## src/rtl/alu_seq.sv

```systemverilog
// Sequential ALU with a valid/ready handshake on both sides.
// Shifts use a 1-bit-per-cycle shifter; every other op completes in one cycle.
module alu_seq #(
  parameter int WIDTH = 32
) (
  input  logic             clk,
  input  logic             rst_n,
  input  logic             in_valid,
  output logic             in_ready,
  input  logic [3:0]       ALUop,
  input  logic [WIDTH-1:0] A,
  input  logic [WIDTH-1:0] B,
  output logic             out_valid,
  input  logic             out_ready,
  output logic [WIDTH-1:0] out,
  output logic             op_err
);

  localparam logic [3:0] ALU_ADD    = 4'd0;
  localparam logic [3:0] ALU_SUB    = 4'd1;
  localparam logic [3:0] ALU_AND    = 4'd2;
  localparam logic [3:0] ALU_OR     = 4'd3;
  localparam logic [3:0] ALU_XOR    = 4'd4;
  localparam logic [3:0] ALU_SLT    = 4'd5;
  localparam logic [3:0] ALU_SLL    = 4'd6;
  localparam logic [3:0] ALU_SLTU   = 4'd7;
  localparam logic [3:0] ALU_SRL    = 4'd8;
  localparam logic [3:0] ALU_SRA    = 4'd9;
  localparam logic [3:0] ALU_COPY_B = 4'd11;

  typedef enum logic [1:0] {
    IDLE  = 2'd0,
    SHIFT = 2'd1,
    DONE  = 2'd2
  } state_e;

  state_e           state_q, state_d;
  logic [WIDTH-1:0] out_q, out_d;
  logic             err_q, err_d;
  logic [WIDTH-1:0] work_q, work_d;
  logic [4:0]       cnt_q, cnt_d;
  logic [3:0]       sop_q, sop_d;

  logic             accept_s;
  logic [WIDTH-1:0] alu_res_s;
  logic             alu_def_s;
  logic             is_shift_s;
  logic [WIDTH-1:0] shifted_s;

  function automatic logic [WIDTH-1:0] shift1(input logic [3:0] kind,
                                              input logic [WIDTH-1:0] v);
    logic [WIDTH-1:0] r;
    case (kind)
      ALU_SLL: r = {v[WIDTH-2:0], 1'b0};
      ALU_SRL: r = {1'b0, v[WIDTH-1:1]};
      ALU_SRA: r = {v[WIDTH-1], v[WIDTH-1:1]};
      default: r = v;
    endcase
    return r;
  endfunction

  assign in_ready  = (state_q == IDLE) || ((state_q == DONE) && out_ready);
  assign accept_s  = in_valid && in_ready;
  assign out_valid = (state_q == DONE);
  assign out       = out_q;
  assign op_err    = err_q;
  assign shifted_s = shift1(sop_q, work_q);

  // Single-cycle datapath and opcode classification
  always_comb begin
    alu_res_s  = '0;
    alu_def_s  = 1'b1;
    is_shift_s = 1'b0;
    case (ALUop)
      ALU_ADD:    alu_res_s = A + B;
      ALU_SUB:    alu_res_s = A - B;
      ALU_AND:    alu_res_s = A & B;
      ALU_OR:     alu_res_s = A | B;
      ALU_XOR:    alu_res_s = A ^ B;
      ALU_SLT:    alu_res_s = {{(WIDTH-1){1'b0}}, ($signed(A) < $signed(B))};
      ALU_SLTU:   alu_res_s = {{(WIDTH-1){1'b0}}, (A < B)};
      ALU_COPY_B: alu_res_s = B;
      ALU_SLL, ALU_SRL, ALU_SRA: is_shift_s = 1'b1;
      default:    alu_def_s = 1'b0;
    endcase
  end

  // Next-state and result-register logic
  always_comb begin
    state_d = state_q;
    out_d   = out_q;
    err_d   = err_q;
    work_d  = work_q;
    cnt_d   = cnt_q;
    sop_d   = sop_q;
    case (state_q)
      IDLE, DONE: begin
        if (accept_s) begin
          // Accepting out of DONE retires the held result on this same edge
          if (is_shift_s) begin
            work_d = A;
            cnt_d  = B[4:0];
            sop_d  = ALUop;
            if (B[4:0] == 5'd0) begin
              out_d   = A;
              err_d   = 1'b0;
              state_d = DONE;
            end else begin
              state_d = SHIFT;
            end
          end else if (alu_def_s) begin
            out_d   = alu_res_s;
            err_d   = 1'b0;
            state_d = DONE;
          end else begin
            out_d   = '0;
            err_d   = 1'b1;
            state_d = DONE;
          end
        end else if ((state_q == DONE) && out_ready) begin
          state_d = IDLE;
        end else begin
          state_d = state_q;
        end
      end
      SHIFT: begin
        work_d = shifted_s;
        cnt_d  = cnt_q - 5'd1;
        if (cnt_q == 5'd1) begin
          out_d   = shifted_s;
          err_d   = 1'b0;
          state_d = DONE;
        end else begin
          state_d = SHIFT;
        end
      end
      default: state_d = IDLE;
    endcase
  end

  // State and datapath registers
  always_ff @(posedge clk or negedge rst_n) begin
    if (!rst_n) begin
      state_q <= IDLE;
      out_q   <= '0;
      err_q   <= 1'b0;
      work_q  <= '0;
      cnt_q   <= 5'd0;
      sop_q   <= 4'd0;
    end else begin
      state_q <= state_d;
      out_q   <= out_d;
      err_q   <= err_d;
      work_q  <= work_d;
      cnt_q   <= cnt_d;
      sop_q   <= sop_d;
    end
  end

endmodule

```

## config.mk

```make
export PLATFORM = asap7
export DESIGN_NAME = alu_seq
export DESIGN_NICKNAME = d
export VERILOG_FILES = /design/src/rtl/alu_seq.sv
export SDC_FILE = /design/constraint.sdc
export NUM_CORES = 1
export LEC_CHECK = 0
export BUFFER_PORTS_ARGS = -buffer_cell BUFx2_ASAP7_75t_R
export CORE_ASPECT_RATIO = 1.4
export CORE_UTILIZATION = 53
export CORNER = TC
export CTS_BUF_LIST = BUFx4_ASAP7_75t_R BUFx8_ASAP7_75t_R
export CTS_CLUSTER_DIAMETER = 25
export DETAILED_ROUTE_END_ITERATION = 10
export PLACE_DENSITY = 0.7
export REMOVE_ABC_BUFFERS = 1
export SLEW_MARGIN = 20
export SYNTH_ARGS = -nofsm -noshare
export SYNTH_HDL_FRONTEND = slang
export SYNTH_SLANG_ARGS = --single-unit
```

## constraint.sdc

```tcl
# times in ps, capacitances in fF
create_clock -name clk -period 620 [get_ports clk]
set_clock_uncertainty 20 [all_clocks]
set_input_delay 31 -clock clk [delete_from_list [all_inputs] [get_ports clk]]
set_output_delay 31 -clock clk [all_outputs]
set_load 0.5 [all_outputs]
```

==> metrics.txt, run 1 <==
net switching power=0.4160 mW; initial DRC count=583; status=complete, no violations; ranking of synthesized cells by instance count=183 x AO21x1, 123 x AND2x2, 117 x INVx1; Critical Path RT=668 ps; Setup Fix Bufs, Post-CTS=0; first-pass GRT wire length=7.017 mm; CTS buffer count=9; Total GRT Usage=0.1466; Post-CTS Resized=0; Most Frequent Cell on Critical Path=AO21x1; ANT cells=0; Die W=16.79 microns; via count=14620; Slowest cell on crit path=XOR2x2; gate count of the mapped netlist=1396; vias in the first global route=12700; Avg Cell Area, Syn=0.1162 sq um; clk root buf=BUFx4; worst-case vdd ir drop=0.002106 V; Worst Setup End Kind=flip-flop; asr flop ratio synth=1.000; die area=381.1 sq um; routed wire length=4.700 mm; RSZ-0062 raised after global routing=no; crit path buf inv count=2; area occupied by multi-input gates=119.2 sq um; DRC=0; drt wl/cell=2.771 microns; Setup crit start kind=input pin; count leader, synth=AO21x1; final hold violations=0; setup violators final=0; CP delay by family, top=compound AO/OA/AOI/OAI gates; Synth area leaders=DFFASRHQNx1 18%, AO21x1 9.9%, AND2x2 6.6%, BUFx2 4.8%, OA21x2 4.3%; Worst-path clk slew=31 ps; CTS tree=built; most used flip-flop cell after synthesis=DFFASRHQNx1; Yosys top cell by area=DFFASRHQNx1; Comb power frac=0.574; Nets=1614; Ports=107; core area=302.5 sq um; Max-cap violations=0; grt ovf=0; Post-CTS Hold Buffers=47; Seq/Total Area, Yosys=0.1776; Critical Path AT=539 ps; Starting Density=0.5363; synthesized area=162.2 sq um; hpwl dp=3.371 mm; setup TNS=0 ps; slowest stage delay, CP=60 ps; Die Height=22.70 microns; placed cell areas=170.9 sq um; worst-path fanout max=15; first-pass iteration count of the detailed router=6; Final period util=0.7925; Worst slew margin=0.06464; Worst Setup Path Type=in2reg; Synth Warn #=1; Distinct cells, synth=47; vias per cell=8.619; Lkg Pwr=129.4 nW; GP Congestion=0.6365; switch share=0.4264; FILL cells=1795; register area=28.81 sq um; Finished Cell Area=176.6 sq um; clk buf depth=2; clock latency on the worst-skew pair=72 ps; Clock power frac=0.109; antenna-violating nets left=0; P&R area growth vs syn=8.843%; PD cells=5523 mW/mm^2; # rows=76; largest net degree at the start of global routing=62; Max Freq=2.035 GHz; Hold Path Class=in2async; part of the power in registers=0.317; top cell type's share of synthesized area=0.1776; Slew Viols, Final=0; Yosys reg bits=76; Int Power=0.5593 mW; crit-path cells=BUFx2 > BUFx2 > XOR2x2 > NOR2x1 > AND2x2 > AO221x1 > AO21x1 > AO21x1 > AO221x1 > AND3x1 > NOR2x1 > MAJx2 > FAx1 > AO32x1 > OR3x1 > AO21x1 > AO21x1 > OA21x2; share of cells above drive strength 1=0.3925; CTS HTree Levels=3; minimum clock period=491.3 ps; worst slew pin tran=299.3 ps; clk sink count=76; port bufs=106
==> cell families (layout without fill, tap and decap cells) <==
kind of cell	Yosys count	count (layout)	synth area share
other cells	1	76	0.0002696
buf+inv	238	311	0.08753
fa+ha+maj	50	50	0.04179
flops	76	76	0.1776
simple gates	399	399	0.2218
xor+xnor	63	63	0.06272
compound gates	569	569	0.4083
==> cells in the final DEF (no fill, tap or decap), types with 9 or more instances in the layout <==
master and count:
OAI22x1 11, AND2x2 123, AND4x1 10, AOI21x1 34, TIEHIx1 76, OA22x2 29
AO32x1 44, OR4x1 9, BUFx3 19, OR3x1 25, BUFx4 9, AND3x1 70
NAND2x1 63, XNOR2x2 32, OAI21x1 38, MAJx2 47, XOR2x2 26, AOI22x1 26
DFFASRHQNx1 76, OA211x2 35, INVx1 117, NOR2x1 59, AO221x1 43, OA21x2 68
AO21x1 182, AO22x1 24, BUFx2 154, OR2x2 26
==> sequential cells by signal, indices dropped and copies added, names as in the netlist <==
| name | count |
|---|---|
| work_q | 32 |
| op_err | 1 |
| state_q | 2 |
| sop_q | 4 |
| cnt_q | 5 |
| out | 32 |
==> stage by stage <==
stage / power (mW) / cells / hold slack (ps) / worst slack, ps / util
floorplan: 0.7235 / 1351 / -10.16 / 70.94 / -
global placement: 0.8564 / 1632 / 36.45 / 80.41 / 0.5650
detailed placement: 0.8620 / 1632 / 37.23 / 79.68 / 0.5650
CTS: 0.9697 / 1695 / 0.7856 / 140.6 / 0.5835
global route: 1.007 / 1696 / 1.990 / 124.7 / 0.5838
finish: 0.9754 / 1696 / 1.619 / 128.7 / 0.5838
==> power by group through the flow <==
stage                     clock (mW)  combinational, mW  sequential (mW)
final                          0.106              0.560            0.309
after global routing           0.111              0.582            0.313
after CTS                      0.106              0.556            0.308
after detailed placement           0              0.549            0.313
after global placement             0              0.545            0.312
after floorplan                    0              0.424            0.300
==> per-layer routing <==
metal  track usage  share of wire  routed length [microns]  up-vias
M7               0        0.00064                        3        -
M6               0        0.00085                        4        4
M5         0.03104          0.024                      114        7
M4         0.03343           0.13                      591      103
M3          0.3227           0.52                     2463     1195
M2          0.3208           0.32                     1522     8037
M1               -              -                        -     5272
==> worst paths after layout <==
| check | start | to | slack (ps) | cells after the start |
|---|---|---|---|---|
| min in group clk | A[3] | work_q[3] | 5 | 5 |
| setup / recovery | A[18] | out[31] | 129 | 18 |
| setup reg to reg | state_q[1] | out[19] | 155 | 9 |
| hold reg to reg | out[0] | out[0] | 35 | 1 |
| max in group asynchronous | rst_n | sop_q[3] | 489 | 5 |
| hold / removal | rst_n | work_q[5] | 2 | 5 |
==> cell type report <==
class / count / area share
Inverter: 118 / 0.02931
Timing Repair Buffer: 177 / 0.07629
Tap cell: 152 / 0.02510
Sequential cell: 76 / 0.1631
Clock inverter: 7 / 0.007100
Clock buffer: 9 / 0.005201
Tie cell: 76 / 0.01882
Multi-Input combinational cell: 1081 / 0.6750
==> worst reg2reg max path: cells and delay by family (launching register included) <==
| kind | cells | stage delay (ps) |
|---|---|---|
| flops | 1 | 79 |
| simple gates | 3 | 98 |
| compound gates | 5 | 250 |
| buf+inv | 1 | 15 |
No activity file was read; power rests on OpenSTA's default activity.
==> run 2, diff against run 1 <==
--- a/config.mk
+++ b/config.mk
@@ -12,7 +12,7 @@
 export CTS_BUF_LIST = BUFx4_ASAP7_75t_R BUFx8_ASAP7_75t_R
 export CTS_CLUSTER_DIAMETER = 25
 export DETAILED_ROUTE_END_ITERATION = 10
-export PLACE_DENSITY = 0.7
+export PLACE_DENSITY = 0.73
 export REMOVE_ABC_BUFFERS = 1
 export SLEW_MARGIN = 20
 export SYNTH_ARGS = -nofsm -noshare
==> constraint.sdc (replaced) <==
# times in ps, capacitances in fF
create_clock -name clk -period 402 [get_ports clk]
set_clock_uncertainty 20 [all_clocks]
set_input_delay 20.1 -clock clk [delete_from_list [all_inputs] [get_ports clk]]
set_output_delay 20.1 -clock clk [all_outputs]
set_load 0.5 [all_outputs]
==> metrics.txt, run 2 (same netlist as run 1, synthesis figures left out) <==
status=finished with violations; violated checks=negative setup slack; grt ovf=0; Slowest cell on crit path=FAx1; total power=1.567 mW; Final period util=1.009; Nets=1816; flop-to-flop setup slack=27 ps; first-pass GRT wire length=7.382 mm; Die Height=22.70 microns; placed cell areas=189.4 sq um; vias per cell=8.254; Critical Path AT=450 ps; WL M4=670 microns; final hold violations=0; clock latency on the worst-skew pair=72 ps; first-pass iteration count of the detailed router=4; CTS HTree Levels=3; die area=381.1 sq um; core area=302.5 sq um; most common cell after layout, fill and taps aside=BUFx3; Most Frequent Cell on Critical Path=AO21x1; setup violators final=1; Worst-path clk slew=27 ps; P&R area growth vs syn=20.74%; Die W=16.79 microns; area occupied by multi-input gates=119.4 sq um; Slew Viols, Final=0; largest net degree at the start of global routing=66; ANT cells=0; # rows=76; PD cells=8001 mW/mm^2; worst-case vdd ir drop=0.003668 V; DRC=0; Critical path origin=B[13]; Finished Cell Area=195.9 sq um; commonest cells after routing, fill and taps aside=206 x BUFx3, 182 x AO21x1, 143 x BUFx2; Setup crit start kind=input pin; vias in the first global route=13900; slowest stage delay, CP=37 ps; initial DRC count=530; minimum clock period=405.8 ps; reg2reg start=sop_q[2]; Max Freq=2.464 GHz; Ports=107; antenna-violating nets left=0; Starting Density=0.5363; clk buf depth=2; via count=15670; final critical-path setup slack=-3.768 ps; Worst Setup Path Type=in2reg; worst slew pin tran=114.4 ps; routed wire length=4.908 mm; RSZ-0062 raised after global routing=yes; Max-cap violations=0; Total GRT Usage=0.1534; CTS tree=built; Non-Filler Instances=1898; share of cells above drive strength 1=0.4651; GP Congestion=0.6537; WL M3=2.611 mm; Lkg Pwr=155.9 nW; Worst slew margin=0.6425; worst-path fanout max=2; CTS buffer count=9; clk sink count=76; crit-path cells=BUFx4f > XNOR2x2 > AND2x4 > AO32x1 > AO221x1 > AO21x1 > AO21x1 > AO221x1 > AND3x1 > NOR2x1 > MAJx2 > FAx1 > AO32x1 > OR3x1 > AO21x1 > AO21x1 > OA21x2; hold path start=A[1]; port bufs=106; drt wl/cell=2.586 microns; M2 wire length=1.456 mm; FILL cells=1718; Worst Setup End Kind=flip-flop; Critical Path RT=446 ps; clk root buf=BUFx4; placed instance count=1832; register area=28.81 sq um; Hold Path Class=in2reg; hpwl dp=3.733 mm
run 2: final cells by class:
class	count	share of cell area
inverter	118	0.02650
tap	152	0.02263
multi-input combinational	1081	0.6095
clock buffer	9	0.004689
timing repair buffer	379	0.1695
tie	76	0.01697
clock inverter	7	0.003200
sequential	76	0.1471
run 2: routing by layer:
| layer | track usage | vias to the layer above | share of wire |
|---|---|---|---|
| M1 | - | 5676 | - |
| M2 | 0.3197 | 8472 | 0.30 |
| M3 | 0.3421 | 1379 | 0.53 |
| M4 | 0.03549 | 137 | 0.14 |
| M5 | 0.04359 | 2 | 0.035 |
| M6 | 0 | 0 | 0 |
| M7 | 0 | - | 0 |
run 2: final timing paths:
| check | endpoint | depth (start not counted) |
|---|---|---|
| min | work_q[1] | 6 |
| max | out[31] | 17 |
| max reg2reg | out[19] | 8 |
| min in group asynchronous | work_q[26] | 7 |
| max in group asynchronous | out[24] | 8 |
| min reg2reg | out[5] | 1 |
run 2: timing repair:
action | in CTS | in global routing
pin swaps | 11 | 18
hold buffers | 43 | 5
setup endpoints to repair | 1 | 1
setup buffers | 2 | 2
endpoints found under the hold margin | 101 | 5
cloned | 0 | 0
run 2: metrics by stage:
stage,TNS [ps],setup slack [ps],hold slack [ps],utilization
after global routing,-3.854,-3.854,0.2886,0.6476
after CTS,0,0.3082,0.3854,0.6427
after floorplan,-5460,-136.2,-21.06,-
after global placement,-659.4,-76.93,30.75,0.6259
after detailed placement,-696.4,-80.00,31.12,0.6259
final,-3.768,-3.768,3.537,0.6476
run 2: power by group:
| part | total (mW) | switching, mW | internal, mW |
|---|---|---|---|
| Clock | 0.146 | 0.0967 | 0.0496 |
| Sequential | 0.476 | 0.104 | 0.372 |
| Combinational | 0.945 | 0.446 | 0.499 |
| Total | 1.57 | 0.646 | 0.921 |
run 2: critical path, delay by kind of cell:
family | cells | cell delay [ps]
XOR/XNOR | 1 | 36
buffers and inverters | 1 | 14
AO/OA/AOI/OAI | 9 | 239
adder cells (fa/ha/maj) | 2 | 62
AND/OR/NAND/NOR | 4 | 77
==> run 3, diff against run 2 <==
--- a/config.mk
+++ b/config.mk
@@ -12,7 +12,7 @@
 export CTS_BUF_LIST = BUFx4_ASAP7_75t_R BUFx8_ASAP7_75t_R
 export CTS_CLUSTER_DIAMETER = 25
 export DETAILED_ROUTE_END_ITERATION = 10
-export PLACE_DENSITY = 0.73
+export PLACE_DENSITY = 0.85
 export REMOVE_ABC_BUFFERS = 1
 export SLEW_MARGIN = 20
 export SYNTH_ARGS = -nofsm -noshare
==> metrics.txt, run 3 (same netlist as run 1, synthesis figures left out) <==
via count=15530; Critical path origin=A[14]; share of cells above drive strength 1=0.4586; Critical Path RT=446 ps; Setup crit start kind=input pin; first-pass iteration count of the detailed router=5; DRC=0; port bufs=106; largest net degree at the start of global routing=53; vias in the first global route=14150; Worst Setup Path Type=in2reg; Worst-path clk slew=25 ps; area occupied by multi-input gates=119.3 sq um; Final period util=1.019; Worst R2R Path Depth=9; routing usage on M2=0.2988; Starting Density=0.5363; antenna-violating nets left=0; GP Congestion=0.6536; hpwl dp=3.715 mm; setup violators final=1; clk sink count=76; Slew Viols, Final=0; Clock power frac=0.092; GRT Max-Usage Layer=M3; FILL cells=1554; routed wire length=4.781 mm; P&R area growth vs syn=19.34%; core area=302.5 sq um; clk buf depth=2; clock latency on the worst-skew pair=71 ps; Worst slew margin=0.3804; final hold violations=0; Nets=1799; net switching power=0.6398 mW; worst-case vdd ir drop=0.003352 V; initial DRC count=477; final core utilization=0.6401; GRT M4 Usage=0.02603; Critical Path AT=454 ps; Comb power frac=0.602; M3 Resource Use GR=0.3447; hold path start=A[16]; Max-cap violations=0; switch share=0.4095; Finished Cell Area=193.6 sq um; Critical R2R Capture=out[29]; minimum clock period=409.7 ps; status=finished with violations; die area=381.1 sq um; Hold Path Sink=work_q[16]; placed instance count=1819; violated checks=negative setup slack; vias per cell=8.256; grt ovf=0; worst-path fanout max=2; reg2reg start=sop_q[2]; first-pass GRT wire length=7.285 mm; most common cell after layout, fill and taps aside=BUFx3; CTS tree=built; # rows=76; Max Freq=2.441 GHz; register area=28.81 sq um; drt wl/cell=2.542 microns; part of the power in registers=0.306; ANT cells=0; final critical-path setup slack=-7.694 ps; RSZ-0062 raised after global routing=yes; Int Power=0.9224 mW; Lkg Pwr=152.7 nW; Hold Path Class=in2reg; Die Height=22.70 microns; Non-Filler Instances=1881; CTS HTree Levels=3; placed cell areas=188.0 sq um; CTS buffer count=9; Worst Setup End Kind=flip-flop; Die W=16.79 microns; flop-to-flop setup slack=23 ps; PD cells=8069 mW/mm^2; Total GRT Usage=0.1501; commonest cells after routing, fill and taps aside=195 x BUFx3, 182 x AO21x1, 145 x BUFx2; hold depth=4; clk root buf=BUFx4; worst slew pin tran=198.3 ps; Ports=107
==> run 3: cell count changes in the layout (fill, tap and decap cells not counted), moves of 2 or more <==
cell / change
BUFx3: -11
INVx2: +2
BUFx6f: -4
INVx3: -2
BUFx2: +2
==> run 3: power by group through the flow <==
stage	clock network (mW)	registers (mW)	logic, mW
2_1_floorplan	0	0.462	0.654
3_3_place_gp	0	0.480	0.903
3_5_place_dp	0	0.482	0.915
4_1_cts	0.143	0.475	0.931
5_1_grt	0.150	0.483	0.973
6_report	0.144	0.478	0.940
==> run 3: layer usage <==
layer	part of all wire	wire length [microns]	vias to the layer above
M1	-	-	5642
M6	0.00021	1	2
M5	0.057	273	4
M7	0.00063	3	-
M4	0.14	670	240
M2	0.27	1299	8112
M3	0.53	2532	1530
==> run 3: cell type report <==
type,instances,area share
clock buffers,10,0.005648
clock inverters,6,0.002410
inverters,118,0.02681
multi-input cells,1081,0.6160
flip-flops and latches,76,0.1488
well taps,152,0.02289
tie cells,76,0.01717
repair buffers,362,0.1603
==> run 3: worst max-delay path by stage <==
stage | endpoint | slack, ps
5_1_grt | out[31] | -7
3_5_place_dp | out[31] | -86
3_3_place_gp | out[31] | -78
6_report | out[31] | -8
2_1_floorplan | out[29] | -136
4_1_cts | out[31] | -0.9
==> run 3: metrics by stage <==
step                setup WS (ps)  power [mW]  setup TNS, ps  hold WS, ps
finish                     -7.694       1.562         -7.694        2.859
global route               -6.862       1.607         -6.862       0.4758
CTS                       -0.9432       1.549        -0.9432       0.1185
detailed placement         -86.31       1.397         -683.3        30.37
global placement           -77.71       1.382         -635.5        28.81
floorplan                  -136.2       1.116          -5460       -21.06
==> run 3: repair_timing <==
action | in CTS | in global routing
hold buffers | 45 | 0
cloned | 0 | 0
setup buffers | 1 | 0
pin swaps | 12 | 6
gates resized for setup | 16 | 3
setup endpoints to repair | 1 | 1
endpoints found under the hold margin | 60 | 0
==> run 3: critical path, cell delays in order <==
cell     delay, ps
BUFx6f          13
XNOR2x2         34
AND2x2          21
AO32x1          35
AO221x1         31
AO21x1          23
AO21x1          26
AO221x1         33
AND3x1          20
NOR2x1          10
MAJx2           26
FAx1            38
AO32x1          36
OR3x1           28
AO21x1          23
AO21x1          21
OA21x2          17
